$ cat src/rtl/fetch_queue.sv
// fetch_queue: in-order instruction FIFO that decouples the fetch stage from the issue stage
// Ports:
//   clk                                  rising-edge clock
//   reset                                asynchronous, active-low reset
//   flush                                synchronous mispredict flush; empties the queue in one cycle
//   enq_valid/enq_ready                  fetch-side handshake
//   enq_pc/enq_instr/enq_pred_taken      offered entry
//   deq_valid/deq_ready                  issue-side handshake
//   deq_pc/deq_instr/deq_pred_taken      head entry, zero while deq_valid is low
//   count                                current occupancy
// Build option: FETCH_QUEUE_BYPASS_EN forwards an offered entry straight to deq_* while empty.
module fetch_queue #(
    parameter int DEPTH   = 8,
    parameter int PC_W    = 32,
    parameter int INSTR_W = 32
) (
    input  logic                       clk,
    input  logic                       reset,
    input  logic                       flush,
    input  logic                       enq_valid,
    output logic                       enq_ready,
    input  logic [PC_W-1:0]            enq_pc,
    input  logic [INSTR_W-1:0]         enq_instr,
    input  logic                       enq_pred_taken,
    output logic                       deq_valid,
    input  logic                       deq_ready,
    output logic [PC_W-1:0]            deq_pc,
    output logic [INSTR_W-1:0]         deq_instr,
    output logic                       deq_pred_taken,
    output logic [$clog2(DEPTH+1)-1:0] count
);
    localparam int IW = $clog2(DEPTH);
    localparam int CW = $clog2(DEPTH + 1);

    logic [PC_W-1:0]    mem_pc    [DEPTH];
    logic [INSTR_W-1:0] mem_instr [DEPTH];
    logic               mem_pt    [DEPTH];
    logic [IW:0]        wptr, rptr;
    logic               empty, full, do_enq, do_deq, wr, rd;

    assign empty     = wptr == rptr;
    assign full      = (wptr[IW-1:0] == rptr[IW-1:0]) && (wptr[IW] != rptr[IW]);
    assign enq_ready = ~full & ~flush;
    assign do_enq    = enq_valid & enq_ready;
    assign do_deq    = deq_valid & deq_ready;
    assign count     = CW'(wptr - rptr);

`ifdef FETCH_QUEUE_BYPASS_EN
    // While empty the offered entry is the head; if issue takes it, it never touches the array.
    assign deq_valid = ~flush & (~empty | enq_valid);
    assign wr        = do_enq & ~(empty & do_deq);
    assign rd        = do_deq & ~empty;
    always_comb begin
        deq_pc         = ~deq_valid ? '0 : empty ? enq_pc         : mem_pc[rptr[IW-1:0]];
        deq_instr      = ~deq_valid ? '0 : empty ? enq_instr      : mem_instr[rptr[IW-1:0]];
        deq_pred_taken = ~deq_valid ? '0 : empty ? enq_pred_taken : mem_pt[rptr[IW-1:0]];
    end
`else
    assign deq_valid = ~empty & ~flush;
    assign wr        = do_enq;
    assign rd        = do_deq;
    always_comb begin
        deq_pc         = deq_valid ? mem_pc[rptr[IW-1:0]]    : '0;
        deq_instr      = deq_valid ? mem_instr[rptr[IW-1:0]] : '0;
        deq_pred_taken = deq_valid ? mem_pt[rptr[IW-1:0]]    : 1'b0;
    end
`endif

    // The wrap bit falls out of the natural carry since DEPTH is a power of 2.
    always_ff @(posedge clk or negedge reset) begin
        if (!reset) begin
            wptr <= '0;
            rptr <= '0;
        end else if (flush) begin
            wptr <= '0;
            rptr <= '0;
        end else begin
            wptr <= wptr + (IW+1)'(wr);
            rptr <= rptr + (IW+1)'(rd);
        end
    end

    always_ff @(posedge clk) begin
        if (wr) begin
            mem_pc[wptr[IW-1:0]]    <= enq_pc;
            mem_instr[wptr[IW-1:0]] <= enq_instr;
            mem_pt[wptr[IW-1:0]]    <= enq_pred_taken;
        end
    end
endmodule
$ cat config.mk
export PLATFORM = ihp-sg13g2
export DESIGN_NAME = fetch_queue
export DESIGN_NICKNAME = d
export VERILOG_FILES = /design/src/rtl/fetch_queue.sv
export SDC_FILE = /design/constraint.sdc
export NUM_CORES = 1
export LEC_CHECK = 0
export ABC_CLOCK_PERIOD_IN_PS = 5200
export BUFFER_PORTS_ARGS = -buffer_cell sg13g2_buf_2
export CORE_ASPECT_RATIO = 0.75
export CORE_MARGIN = 22
export CORE_UTILIZATION = 65
export CTS_CLUSTER_SIZE = 6
export DETAILED_ROUTE_END_ITERATION = 10
export PLACE_DENSITY = 0.85
export SYNTH_ARGS = -nofsm -noshare
export SYNTH_HDL_FRONTEND = slang
export SYNTH_SLANG_ARGS = --single-unit
$ cat constraint.sdc
create_clock -name clk -period 5.2 [get_ports clk]
set_clock_uncertainty 0.2 [all_clocks]
set_input_delay 1.56 -clock clk [delete_from_list [all_inputs] [get_ports clk]]
set_output_delay 1.56 -clock clk [all_outputs]
set_load 0.1 [all_outputs]
==> results, run 1 <==
- The pin count of the biggest net entering global routing is 17.
- For this run, design rule violations remaining after detail routing come to 0.
- The count of different cell masters after synthesis is 29.
- The area taken by flip-flops and latches is 25,900 um^2.
- In the post-synthesis netlist, the biggest area contributors are sg13g2_dfrbpq_1, sg13g2_mux2_1, sg13g2_mux4_1, sg13g2_nand2_1, sg13g2_buf_8.
- The actual transition at the worst max-transition pin is 0.867 ns.
- Of the total power, the clock network draws 36.3%.
- The final hold violation count is 0.
- The maximum vdd ir drop is 0.00294 V.
- The total routed wirelength is 81,400 um.
- The maximum number of buffers from clock root to sink is 3.
- The max-slew violation count was 0.
- The most area-hungry cell type in the Yosys netlist is sg13g2_dfrbpq_1.
- Before antenna repair, the detailed router went through 5 iterations.
- After routing, the total negative slack on setup checks comes to 0 ns.
- The worst-case headroom to the max-slew limit is 65.4%.
- The global routing stage identified its most utilized layer as Metal2.
- The arrival time at the worst endpoint is 2.77 ns.
- Detailed routing placed a total of 36,600 um of wire on Metal3.
- The hold slack is 0.113 ns.
- The multi-input combinational cells in the finished layout cover a total of 16,600 um^2.
- The x dimension of the die is 348 um.
- From bottom edge to top edge, the die measures 272 um.
- The net switching power of the design is 2.26 mW.
- The number of cells traversed by the worst register-to-register path is 8.
- Traced cell by cell, the critical path runs through buf_2, or2_1, buf_2, buf_1, a21oi_1, buf_2.
- The total setup buffers inserted after CTS is 0.
- The critical path's largest stage delay is 0.36 ns.
- The path with the worst hold slack has its endpoint at mem_instr[1][28]$_DFFE_PP_.
- CTS placed an instance of sg13g2_buf_16 at the clock tree root.
- Per report_power, the sequential group accounts for 51.9% of the total.
- Global routing consumed, on the Metal4 layer, 0.0682% of the routing resources.
- The startpoint of the worst register-to-register path is rptr[0]$_DFF_PN0_.
- The endpoint of the worst register-to-register path is mem_pc[3][27]$_DFFE_PP_.
- The number of I/O port buffers is 140.
- The number of buffer and inverter instances along the worst setup path is 4.
- The repair_antennas step left the layout with diodes totalling 0.
- The cell count after synthesis is 1,632.
- The via count normalized by instance count is 6.13.
- The core footprint is 68,900 um^2.
- Summed over all cells, the static leakage comes to 1400 nW.
- The routability congestion estimate from global placement is 0.508.
- The cell repeated most along the worst path is sg13g2_buf_2.
- The quantity of gates resized following cts is 0.
- Setup repair after global routing left no endpoint under its margin.
- The power per standard cell area is 228 nW/um^2.
- The checks that failed: max-fanout violations.
- The share of synthesized area in the top cell type comes to 57.3%.
- The average instance in the mapped netlist occupies 27.6 um^2.
- The required time reported for the critical path endpoint is 3.44 ns.
- In the global route stage, Metal2 resource usage came out at 27.4%.
- The hold buffer count at CTS is 0.
- The global-route wire length before repair is 125,000 um.
- The via count of the routed design is 14,578.
- The number of sinks on the clock net is 528.
- Counting instances in the post-synthesis netlist gives the leading cell types as sg13g2_dfrbpq_1, sg13g2_mux2_1, sg13g2_nand2_1.
- The worst hold path depth is 1.
- The primary flip-flop cell chosen by synthesis mapping is sg13g2_dfrbpq_1.
- For this configuration, the core starts out at a cell density of 65.5%.
- The flip-flop and latch count after synthesis is 528.
- After detailed routing, the wire length on Metal2 is 43,600 um.
- TritonCTS built the clock tree.
- Among all stages on the critical path, the largest delay is contributed by sg13g2_or2_1.
- The clock insertion delay at the later pin of the skew report is 0.32 ns.
- For this run, the number of Yosys warnings is 1.
- The number of antenna violations at the first check in global routing is 0.
- The shortest clock period the worst path allows after layout is 4.53 ns.
- In the detailed route, the total length drawn on Metal4 is 1220 um.
- Global routing consumed, on the Metal3 layer, 18.3% of the routing resources.
- Across the placement rows, the number of tap cells is 0.
- The count of fill cells added during filler insertion is 2,235.
- Row generation in the floorplan step produced 60 rows.
- The first routing iteration left 609 violations.
- The layout-stage area growth over the synthesis result is 20.1%.
- Setup violations remaining at the end of the flow were counted as 0.
- The startpoint identified for the worst hold timing path is mem_instr[1][28]$_DFFE_PP_.
- The total die area is 94,800 um^2.
- For this run the aggregate overflow at the end of global routing stands at 0.
- The final-stage net count is 2,441.
- The type of element capturing the critical path is a primary output.
- The sequential area share after synthesis is 57.3%.
- The flow ran to the end, but the final reports show violations.
- Cells with a size suffix above 1 make up 11.3% of the layout.
- The portion of the clock cycle consumed by the worst path in the final layout is 87.2%.
- The part of the power in combinational logic is 11.7%.
- The post-CTS clock slew at the launch and capture registers of the worst setup and hold paths is 0.02 ns.
- The worst setup path is launched from an input port.
- The via count of the first global-routing pass is 16,429.
- For this run, the top clock speed supported by timing is 0.221 GHz.
- The net switching fraction of the power is 18.2%.
- The number of levels in the clock H-tree is 4.
- Grouping stages by cell kind, the critical path spends the most delay in buffers and inverters.
- The most common cell in the synthesized netlist is sg13g2_dfrbpq_1.
- The top-level port count is 141.
- The largest fanout of any net on the critical path is 8.
- The reg2reg setup slack is 2.36 ns.
- The post-detailed-placement half-perimeter wirelength is 58,400 um.
- After detailed routing, the average wire length per cell comes to 34.3 um.
- The type of the worst setup path is in2out.
- The total CTS buffers is 105.
- After synthesis the cells add up to 45,100 um^2.
- Across every metal layer, demand over resource in global routing totals 11.2%.
- The path class of the tightest hold or removal check is reg2reg.
- The number of routed nets with antenna violations is 0.
- Across the run, the number of max-cap violations was 0.
- The number of max-fanout violations in the final report is 1.
- Cell internal power was estimated by the tool at 10.1 mW.
[layout make-up]
| cell class | count | share of cell area, % |
|---|---|---|
| tie cells | 520 | 6.96 |
| clock buffers | 113 | 9.46 |
| flip-flops and latches | 528 | 47.7 |
| repair buffers | 302 | 5.13 |
| multi-input cells | 907 | 30.7 |
| inverters | 7 | 0.0703 |
[flip-flops by register name (all words and copies together), names as in the netlist]
signal / cells
mem_pc: 256
rptr: 4
wptr: 4
mem_pt: 8
mem_instr: 256
[cell families (layout without fill, tap and decap cells)]
group	after synthesis	after routing	share of synthesized area (%)
compound gates	79	79	1.60
xor+xnor	7	7	0.225
buf+inv	196	422	5.82
flops	528	528	57.3
mux	652	652	32.0
other cells	1	520	0.0161
simple gates	169	169	3.04
[per-layer routing]
metal	vias to the layer above	part of all wire [%]
Metal1	7415	-
Metal2	6950	53
Metal3	209	45
Metal4	4	1.5
Metal5	-	0.028
[through the flow]
stage,cells,area (um^2),setup slack (ns),utilization (%),total power [mW]
floorplan,2151,48900,0.680,-,7.55
global placement,2264,49100,0.656,71.2,7.84
detailed placement,2264,49100,0.654,71.2,7.88
CTS,2377,54200,0.638,78.7,12.4
global route,2377,54200,0.547,78.7,12.6
finish,2377,54200,0.666,78.7,12.4
[worst max path at each step]
stage,cells after the start,from,slack (ns),to
floorplan,7,flush,0.68,deq_instr[22]
global placement,6,flush,0.66,deq_pc[26]
detailed placement,6,flush,0.65,deq_pc[22]
CTS,6,flush,0.64,deq_pc[22]
global route,6,flush,0.55,deq_pc[22]
finish,6,flush,0.67,deq_pc[22]
[layout by cell type, fill, tap and decap left out]
cell,synthesis,layout
sg13g2_nand3_1,2,2
sg13g2_o21ai_1,8,8
sg13g2_a21oi_1,70,70
sg13g2_nor4_2,3,3
sg13g2_a221oi_1,1,1
sg13g2_buf_16,11,121
sg13g2_xor2_1,4,4
sg13g2_inv_1,7,7
sg13g2_nor4_1,1,1
sg13g2_nor3_1,2,2
sg13g2_or2_1,3,3
sg13g2_or4_1,2,2
sg13g2_nand2_1,136,136
sg13g2_nand2b_1,5,5
sg13g2_tiehi,1,520
sg13g2_buf_4,16,2
sg13g2_mux4_1,130,130
sg13g2_buf_8,39,1
sg13g2_nor3_2,2,2
sg13g2_dfrbpq_1,528,528
sg13g2_or3_1,6,6
sg13g2_nand4_1,1,1
sg13g2_mux2_1,522,522
sg13g2_nor2_1,4,4
sg13g2_buf_2,25,140
sg13g2_buf_1,98,151
sg13g2_and4_1,1,1
sg13g2_nor2b_1,1,1
sg13g2_xnor2_1,3,3
[power by group through the flow]
stage / combinational [mW] / clock [mW] / sequential [mW]
after floorplan: 1.18 / 0 / 6.38
after global placement: 1.41 / 0 / 6.43
after detailed placement: 1.43 / 0 / 6.46
after CTS: 1.45 / 4.49 / 6.43
after global routing: 1.54 / 4.65 / 6.46
final: 1.45 / 4.50 / 6.43
Power figures use the tool's default switching activity.
==> inputs of run 2 (changes only) <==
==> config.mk (replaced) <==
export PLATFORM = ihp-sg13g2
export DESIGN_NAME = fetch_queue
export DESIGN_NICKNAME = d
export VERILOG_FILES = /design/src/rtl/fetch_queue.sv
export SDC_FILE = /design/constraint.sdc
export NUM_CORES = 1
export LEC_CHECK = 0
export ABC_CLOCK_PERIOD_IN_PS = 4550
export BUFFER_PORTS_ARGS = -buffer_cell sg13g2_buf_2
export CORE_ASPECT_RATIO = 0.75
export CORE_MARGIN = 22
export CORE_UTILIZATION = 60
export CTS_CLUSTER_SIZE = 6
export DETAILED_ROUTE_END_ITERATION = 10
export PLACE_DENSITY = 0.79
export SYNTH_ARGS = -nofsm -noshare
export SYNTH_HDL_FRONTEND = slang
export SYNTH_SLANG_ARGS = --single-unit
==> constraint.sdc (replaced) <==
create_clock -name clk -period 4.55 [get_ports clk]
set_clock_uncertainty 0.2 [all_clocks]
set_input_delay 1.365 -clock clk [delete_from_list [all_inputs] [get_ports clk]]
set_output_delay 1.365 -clock clk [all_outputs]
set_load 0.1 [all_outputs]
==> run 2 against run 1 <==
Effect of this change:
- the run still ends with max-fanout violations unresolved
- global-route usage fell by 0.79 points
- setup slack lost 0.20 ns
- first-iteration DRC count fell by 7.7%
- core utilization is 2.6 points lower
- critical endpoint is now deq_pc[21]
- register-to-register slack lost 0.67 ns
- clock-buffer cell count is the same
==> results, run 2 (same netlist as run 1, synthesis figures left out) <==
- The pin count of the biggest net entering global routing is 17 (unchanged).
- The maximum number of buffers from clock root to sink is 3 (unchanged).
- The total non-filler cell area in the finished layout is 56,400 um^2 (+4.1%).
- The number of inserted diodes was 0 (unchanged).
- The placed instance count was 2,272 (+0.35%).
- The critical path's largest stage delay is 0.39 ns (+0.03 ns).
- The total die area came to 102,000 um^2 (+7.1%).
- The detail-routed net length per standard cell was 34.4 um (+0.33%).
- The via count normalized by instance count is 6.06 (-1.2%).
- The total routed wirelength came to 82,000 um (+0.66%).
- The hold slack is 0.114 ns (+0.000673 ns).
- The power per standard cell area is 255 nW/um^2 (+12%).
- The count of fill cells added during filler insertion is 2,612 (+17%).
- The via count of the first global-routing pass is 16,297 (-0.80%).
- The count of standard-cell rows is 62 (+3.3%).
- The x dimension of the die is 361 um (+3.6%).
- The global-route wire length before repair is 125,000 um (+0.26%).
- The number of maximum-capacitance violations came to 0 (unchanged).
- The clock insertion delay at the later pin of the skew report is 0.32 ns (about the same).
- The total setup buffers inserted after CTS came to 0 (unchanged).
- The count of TritonRoute iterations in the first routing pass is 4 (-1).
- The core footprint is 74,100 um^2 (+7.6%).
- The final-stage net count was 2,449 (+0.33%).
- The library cell used most frequently in the layout, excluding fill and tap cells, is sg13g2_dfrbpq_1.
- The post-CTS clock slew at the launch and capture registers of the worst setup and hold paths is 0.02 ns (about the same).
- The shortest clock period the worst path allows after layout is 4.08 ns.
- The routability congestion estimate from global placement is 0.505 (-0.53%).
- The smallest setup slack after layout is 0.468 ns (-0.198 ns).
- The part of the power in combinational logic was 13.2% (+1.5 points).
- Setup repair after global routing left no endpoint under its margin.
- The pre-CTS setup slack is 0.456 ns (-0.197 ns).
- The number of max-fanout violations in the final report is 1 (unchanged).
- The global-route congestion overflow total is 0 (unchanged).
- The slowest library cell on the worst path is sg13g2_or2_1.
- The sequential share of power came to 51.0% (-0.9 points).
- In this design, the critical path's most frequently occurring cell is sg13g2_buf_2.
- The layout cell share with drive strength beyond 1 is 11.7% (+0.42 points).
- The count of placed standard cells in the final layout, fillers left out is 2,385 (+0.34%).
- The reported leakage power is 1640 nW (+18%).
- The overall routing resource usage was 10.4% (-0.79 points).
- The detailed-route DRC error count is 0 (unchanged).
- The maximum vdd ir drop is 0.00521 V (+77%).
- The type of element capturing the critical path is a primary output.
- The critical path goes through buf_2, or2_1, buf_4, buf_2, a21oi_1, buf_16.
- The worst-case headroom to the max-slew limit is 75.1% (+9.7 points).
- The arrival time at the worst endpoint was 2.52 ns (-0.25 ns).
- The number of I/O port buffers was 140 (unchanged).
- The max-slew violation count is 0 (unchanged).
- The final hold violation count was 0 (unchanged).
- The actual transition at the worst max-transition pin came to 0.624 ns (-0.243 ns).
- The hold buffer count at CTS came to 0 (unchanged).
- The internal power is 11.8 mW (+16%).
- The final critical path takes up 89.7% of the cycle.
- The total power draw is 14.4 mW (+16%).
- The checks that failed: max-fanout violations.
- The number of antenna violations at the first check in global routing was 0 (unchanged).
- The largest fanout of any net on the critical path is 8 (unchanged).
- The number of levels in the clock H-tree is 4 (unchanged).
- In the layout the commonest cells are sg13g2_dfrbpq_1, sg13g2_mux2_1, sg13g2_tiehi.
- The layout-stage area growth over the synthesis result is 25.0%.
- The final setup TNS is 0 ns (unchanged).
- The CTS tree is built.
- The kind of cell adding the most delay to the critical path is buffers and inverters.
- The final design utilization is 76.1% (-2.6 points).
- The run finished, with violations left.
- The post-detailed-placement half-perimeter wirelength is 58,600 um (+0.31%).
- The via count of the routed design was 14,453 (-0.86%).
- Clock tree synthesis selected as its root buffer the cell sg13g2_buf_16.
- The top-level port count is 141 (unchanged).
- The number of routed nets with antenna violations is 0 (unchanged).
- The number of sinks on the clock net was 528 (unchanged).
- The class of the tightest hold or removal check is reg2reg.
- The net switching fraction of the power came to 18.2% (about the same).
- The initial core utilization is 60.9% (-4.6 points).
- The fraction of power consumed by the clock network is 35.8% (-0.5 points).
- The type of the worst setup path is in2out.
- The required time reported for the critical path endpoint came to 2.98 ns (-0.46 ns).
- The quantity of gates resized following cts is 0 (unchanged).
- The number of DRC markers in iteration 0 came to 562 (-7.7%).
- The critical path launch point type is an input port.
- The placed instance area is 51,300 um^2 (+4.5%).
- The final count of negative-setup-slack endpoints came to 0 (unchanged).
- The number of tap cells inserted was 0 (unchanged).
- The vertical die dimension was 281 um (+3.4%).
- The number of buffer and inverter instances along the worst setup path came to 4 (unchanged).
- The fmax is 0.245 GHz.
- The net switching power of the design was 2.63 mW (+16%).
- The total CTS buffers is 105 (unchanged).
run 2: changes by cell type in the layout (fill, tap and decap cells not counted), sizes merged:
cell	before	now
buf	415	423
run 2: layer usage:
metal | up-vias | wire, um | global-route usage (%)
Metal4 | 2 | 931 | 0.0540
Metal1 | 7449 | - | -
Metal5 | - | 1 | 0
Metal3 | 124 | 36600 | 17.0
Metal2 | 6878 | 44400 | 25.4
run 2: power groups by stage:
stage | clock network, mW | registers [mW] | logic [mW]
6_report | 5.15 | 7.34 | 1.90
5_1_grt | 5.33 | 7.38 | 2.01
2_1_floorplan | 0 | 7.29 | 1.35
4_1_cts | 5.16 | 7.34 | 1.90
3_3_place_gp | 0 | 7.35 | 1.86
3_5_place_dp | 0 | 7.38 | 1.88
run 2: final timing paths:
check	startpoint	slack (ns)	cells past startpoint	endpoint
worst max-delay path	flush	0.47	6	deq_pc[21]
worst min-delay path	mem_pc[3][16]$_DFFE_PP_	0.11	1	mem_pc[3][16]$_DFFE_PP_
worst max register to register	rptr[1]$_DFF_PN0_	1.69	9	mem_instr[6][11]$_DFFE_PP_
worst min register to register	mem_pc[3][16]$_DFFE_PP_	0.11	1	mem_pc[3][16]$_DFFE_PP_
max in group asynchronous	reset	3.02	1	wptr[2]$_DFF_PN0_
min in group asynchronous	reset	1.10	1	rptr[3]$_DFF_PN0_
run 2: area by class of cell:
cell class                 count  area (um^2)  area share, %
clock buffer                 113         5130           9.09
timing repair buffer         310         4990           8.84
sequential                   528        25900           45.8
multi-input combinational    907        16600           29.5
inverter                       7         38.1         0.0675
tie                          520         3770           6.69
==> inputs of run 3 (changes only) <==
--- a/config.mk
+++ b/config.mk
@@ -9,10 +9,12 @@
 export BUFFER_PORTS_ARGS = -buffer_cell sg13g2_buf_2
 export CORE_ASPECT_RATIO = 0.75
 export CORE_MARGIN = 22
-export CORE_UTILIZATION = 60
+export CORE_UTILIZATION = 61
+export CTS_BUF_LIST = sg13g2_buf_4
 export CTS_CLUSTER_SIZE = 6
 export DETAILED_ROUTE_END_ITERATION = 10
-export PLACE_DENSITY = 0.79
+export PLACE_DENSITY = 0.8
+export SLEW_MARGIN = 20
 export SYNTH_ARGS = -nofsm -noshare
 export SYNTH_HDL_FRONTEND = slang
 export SYNTH_SLANG_ARGS = --single-unit
==> run 3 against run 2 <==
Effect of this change:
- the flow still finishes with violations (max-fanout violations)
- cell count grew 0.84%
- non-clock buffer count grew 2
- final area shrank 6.1%
- core utilization shrank 4.1 points
- worst hold slack gained 0.0061 ns
- total power shrank 22%
- largest power group unchanged
==> results, run 3 (same netlist as run 1, synthesis figures left out) <==
- The flow ran to the end, but the final reports show violations.
- The final reports fail on max-fanout violations.
- The via count normalized by instance count came to 5.89 (-2.8%).
- Compared with the post-synthesis result, the final layout area differs by 17.4%.
- The worst setup path is of the in2out kind.
- The number of maximum-capacitance violations came to 0 (unchanged).
- Setup repair after global routing left no endpoint under its margin.
- TritonCTS built the clock tree.
- The number of DRC markers in iteration 0 came to 486 (-14%).
- The clock insertion delay at the later pin of the skew report came to 0.48 ns (+0.16 ns).
- The overall routing resource usage came to 10.1% (-0.26 points).
- The cell chosen for the clock root is sg13g2_buf_4.
- The total routed wirelength is 78,100 um (-4.8%).
- Traced cell by cell, the critical path runs through buf_2, or2_1, buf_1, buf_1, a21oi_1, buf_16.
- The top-level port count came to 141 (unchanged).
- The count of fill cells added during filler insertion is 2,892 (+11%).
- The sum of Metal4 wire segment lengths after detailed routing is 784 um (-16%).
- The portion of the clock cycle consumed by the worst path in the final layout is 89.8% (about the same).
- The count of standard-cell rows is 62 (unchanged).
- Grouping stages by cell kind, the critical path spends the most delay in buffers and inverters.
- The class of the tightest hold or removal check is reg2reg.
- The number of tap cells inserted is 0 (unchanged).
- Leaving out fill and tap cells, the most frequent cells in the layout are sg13g2_dfrbpq_1, sg13g2_mux2_1, sg13g2_tiehi.
- The hold buffer count at CTS is 0 (unchanged).
- STA classifies the critical path endpoint as a primary output.
- The power per standard cell area came to 211 nW/um^2 (-17%).
- The number of inserted diodes is 0 (unchanged).
- The via count of the first global-routing pass is 16,141 (-0.96%).
- The final count of negative-setup-slack endpoints is 0 (unchanged).
- The post-CTS clock slew at the launch and capture registers of the worst setup and hold paths is 0.04 ns (+0.02 ns).
- The number of sinks on the clock net is 528 (unchanged).
- The shortest clock period the worst path allows after layout is 4.08 ns (+0.00219 ns).
- The final hold violation count is 0 (unchanged).
- The total CTS buffers is 108 (+2.9%).
- The sum of routed wire segments on Metal2 was 41,100 um (-7.4%).
- The max-slew violation count is 0 (unchanged).
- The count of TritonRoute iterations in the first routing pass is 4 (unchanged).
- The global-route congestion overflow total is 0 (unchanged).
- The initial core utilization was 61.3% (+0.47 points).
- The length of routed Metal3 wiring is 36,100 um (-1.3%).
- The pin count of the biggest net entering global routing is 17 (unchanged).
- The x dimension of the die is 358 um (-0.72%).
- The detailed-route DRC error count is 0 (unchanged).
- The worst setup path is launched from an input port.
- The layout cell share with drive strength beyond 1 is 11.3% (-0.43 points).
- The cell repeated most along the worst path is sg13g2_buf_1.
- The reported leakage power is 1690 nW (+2.8%).
- The global-route wire length before repair was 120,000 um (-4.3%).
- The total power draw is 11.2 mW (-22%).
- The maximum number of buffers from clock root to sink is 3 (unchanged).
- The core footprint is 73,600 um^2 (-0.76%).
- The routability congestion estimate from global placement came to 0.496 (-1.7%).
- The number of max-fanout violations in the final report is 1 (unchanged).
- The largest fanout of any net on the critical path is 8 (unchanged).
- The fmax is 0.245 GHz (about the same).
- The number of buffer and inverter instances along the worst setup path is 4 (unchanged).
- The arrival time at the worst endpoint is 2.52 ns (about the same).
- The critical path's largest stage delay came to 0.32 ns (-0.07 ns).
- The maximum vdd ir drop was 0.00277 V (-47%).
- The worst-case headroom to the max-slew limit is 80.6% (+5.5 points).
- The post-detailed-placement half-perimeter wirelength is 58,900 um (+0.67%).
- The quantity of gates resized following cts is 0 (unchanged).
- Leaving out fill and tap cells, the most frequent cell in the layout is sg13g2_dfrbpq_1.
- The number of routed nets with antenna violations is 0 (unchanged).
- The actual transition at the worst max-transition pin was 0.485 ns (-0.139 ns).
- The placed instance area is 51,200 um^2 (about the same).
- The number of antenna violations at the first check in global routing was 0 (unchanged).
- On the critical path, the stage with the largest delay is an instance of sg13g2_or2_1.
- The total non-filler cell area in the finished layout is 53,000 um^2 (-6.1%).
- The detail-routed net length per standard cell is 32.5 um (-5.5%).
- The required time reported for the critical path endpoint is 2.98 ns (about the same).
- The total setup buffers inserted after CTS is 0 (unchanged).
- The total die area is 100,000 um^2 (-1.4%).
- The vertical die dimension is 280 um (-0.69%).
- The final design utilization is 72.0% (-4.1 points).
- The final-stage net count is 2,454 (+0.20%).
- The number of I/O port buffers is 140 (unchanged).
- The number of levels in the clock H-tree was 4 (unchanged).
- The final setup TNS was 0 ns (unchanged).
- The via count of the routed design is 14,173 (-1.9%).
run 3: changes by cell type in the layout (fill, tap and decap cells not counted), sizes merged:
| cell | delta |
|---|---|
| buf | +2 |
| inv | +18 |
run 3: stage by stage:
stage / hold slack, ns / instances / setup WS [ns]
5_1_grt: 0.127 / 2405 / 0.183
4_1_cts: 0.123 / 2405 / 0.379
2_1_floorplan: 0.0985 / 2151 / 0.420
3_3_place_gp: 0.108 / 2274 / 0.487
6_report: 0.120 / 2405 / 0.466
3_5_place_dp: 0.109 / 2274 / 0.466
run 3: cell type report:
| type | count | area (um^2) | area share (%) |
|---|---|---|---|
| sequential | 528 | 25900 | 48.8 |
| multi-input combinational | 907 | 16600 | 31.4 |
| timing repair buffer | 312 | 4940 | 9.33 |
| tie | 520 | 3770 | 7.12 |
| clock buffer | 113 | 1640 | 3.10 |
| clock inverter | 18 | 98.0 | 0.185 |
| inverter | 7 | 38.1 | 0.0719 |
run 3: worst paths after layout:
check / start / end / slack, ns / cells past startpoint
worst max-delay path: flush / deq_instr[0] / 0.47 / 6
worst min-delay path: mem_instr[1][7]$_DFFE_PP_ / mem_instr[1][7]$_DFFE_PP_ / 0.12 / 1
worst max register to register: rptr[0]$_DFF_PN0_ / mem_instr[6][12]$_DFFE_PP_ / 1.76 / 8
worst min register to register: mem_instr[1][7]$_DFFE_PP_ / mem_instr[1][7]$_DFFE_PP_ / 0.12 / 1
max in group asynchronous: reset / wptr[1]$_DFF_PN0_ / 3.18 / 1
min in group asynchronous: reset / rptr[1]$_DFF_PN0_ / 0.95 / 1
run 3: worst register-to-register path, stage delays in order, from the launching register on:
cell and delay [ns]:
sg13g2_dfrbpq_1 0.33, sg13g2_xor2_1 0.22, sg13g2_nor4_2 0.40, sg13g2_buf_1 0.25, sg13g2_or3_1 0.25, sg13g2_buf_2 0.23, sg13g2_buf_1 0.25, sg13g2_buf_1 0.30
sg13g2_mux2_1 0.23
run 3: layer usage:
metal   global-route usage (%)  part of all wire (%)  up-vias
Metal4                  0.0214                   1.0        4
Metal5                       0                 0.022        -
Metal2                    24.1                    53     6584
Metal3                    17.2                    46      124
Metal1                       -                     -     7461
run 3: power breakdown:
part	internal [mW]	switching [mW]
clock	0.921	1.08
sequential	7.08	0.221
combinational	1.06	0.827
total	9.06	2.13
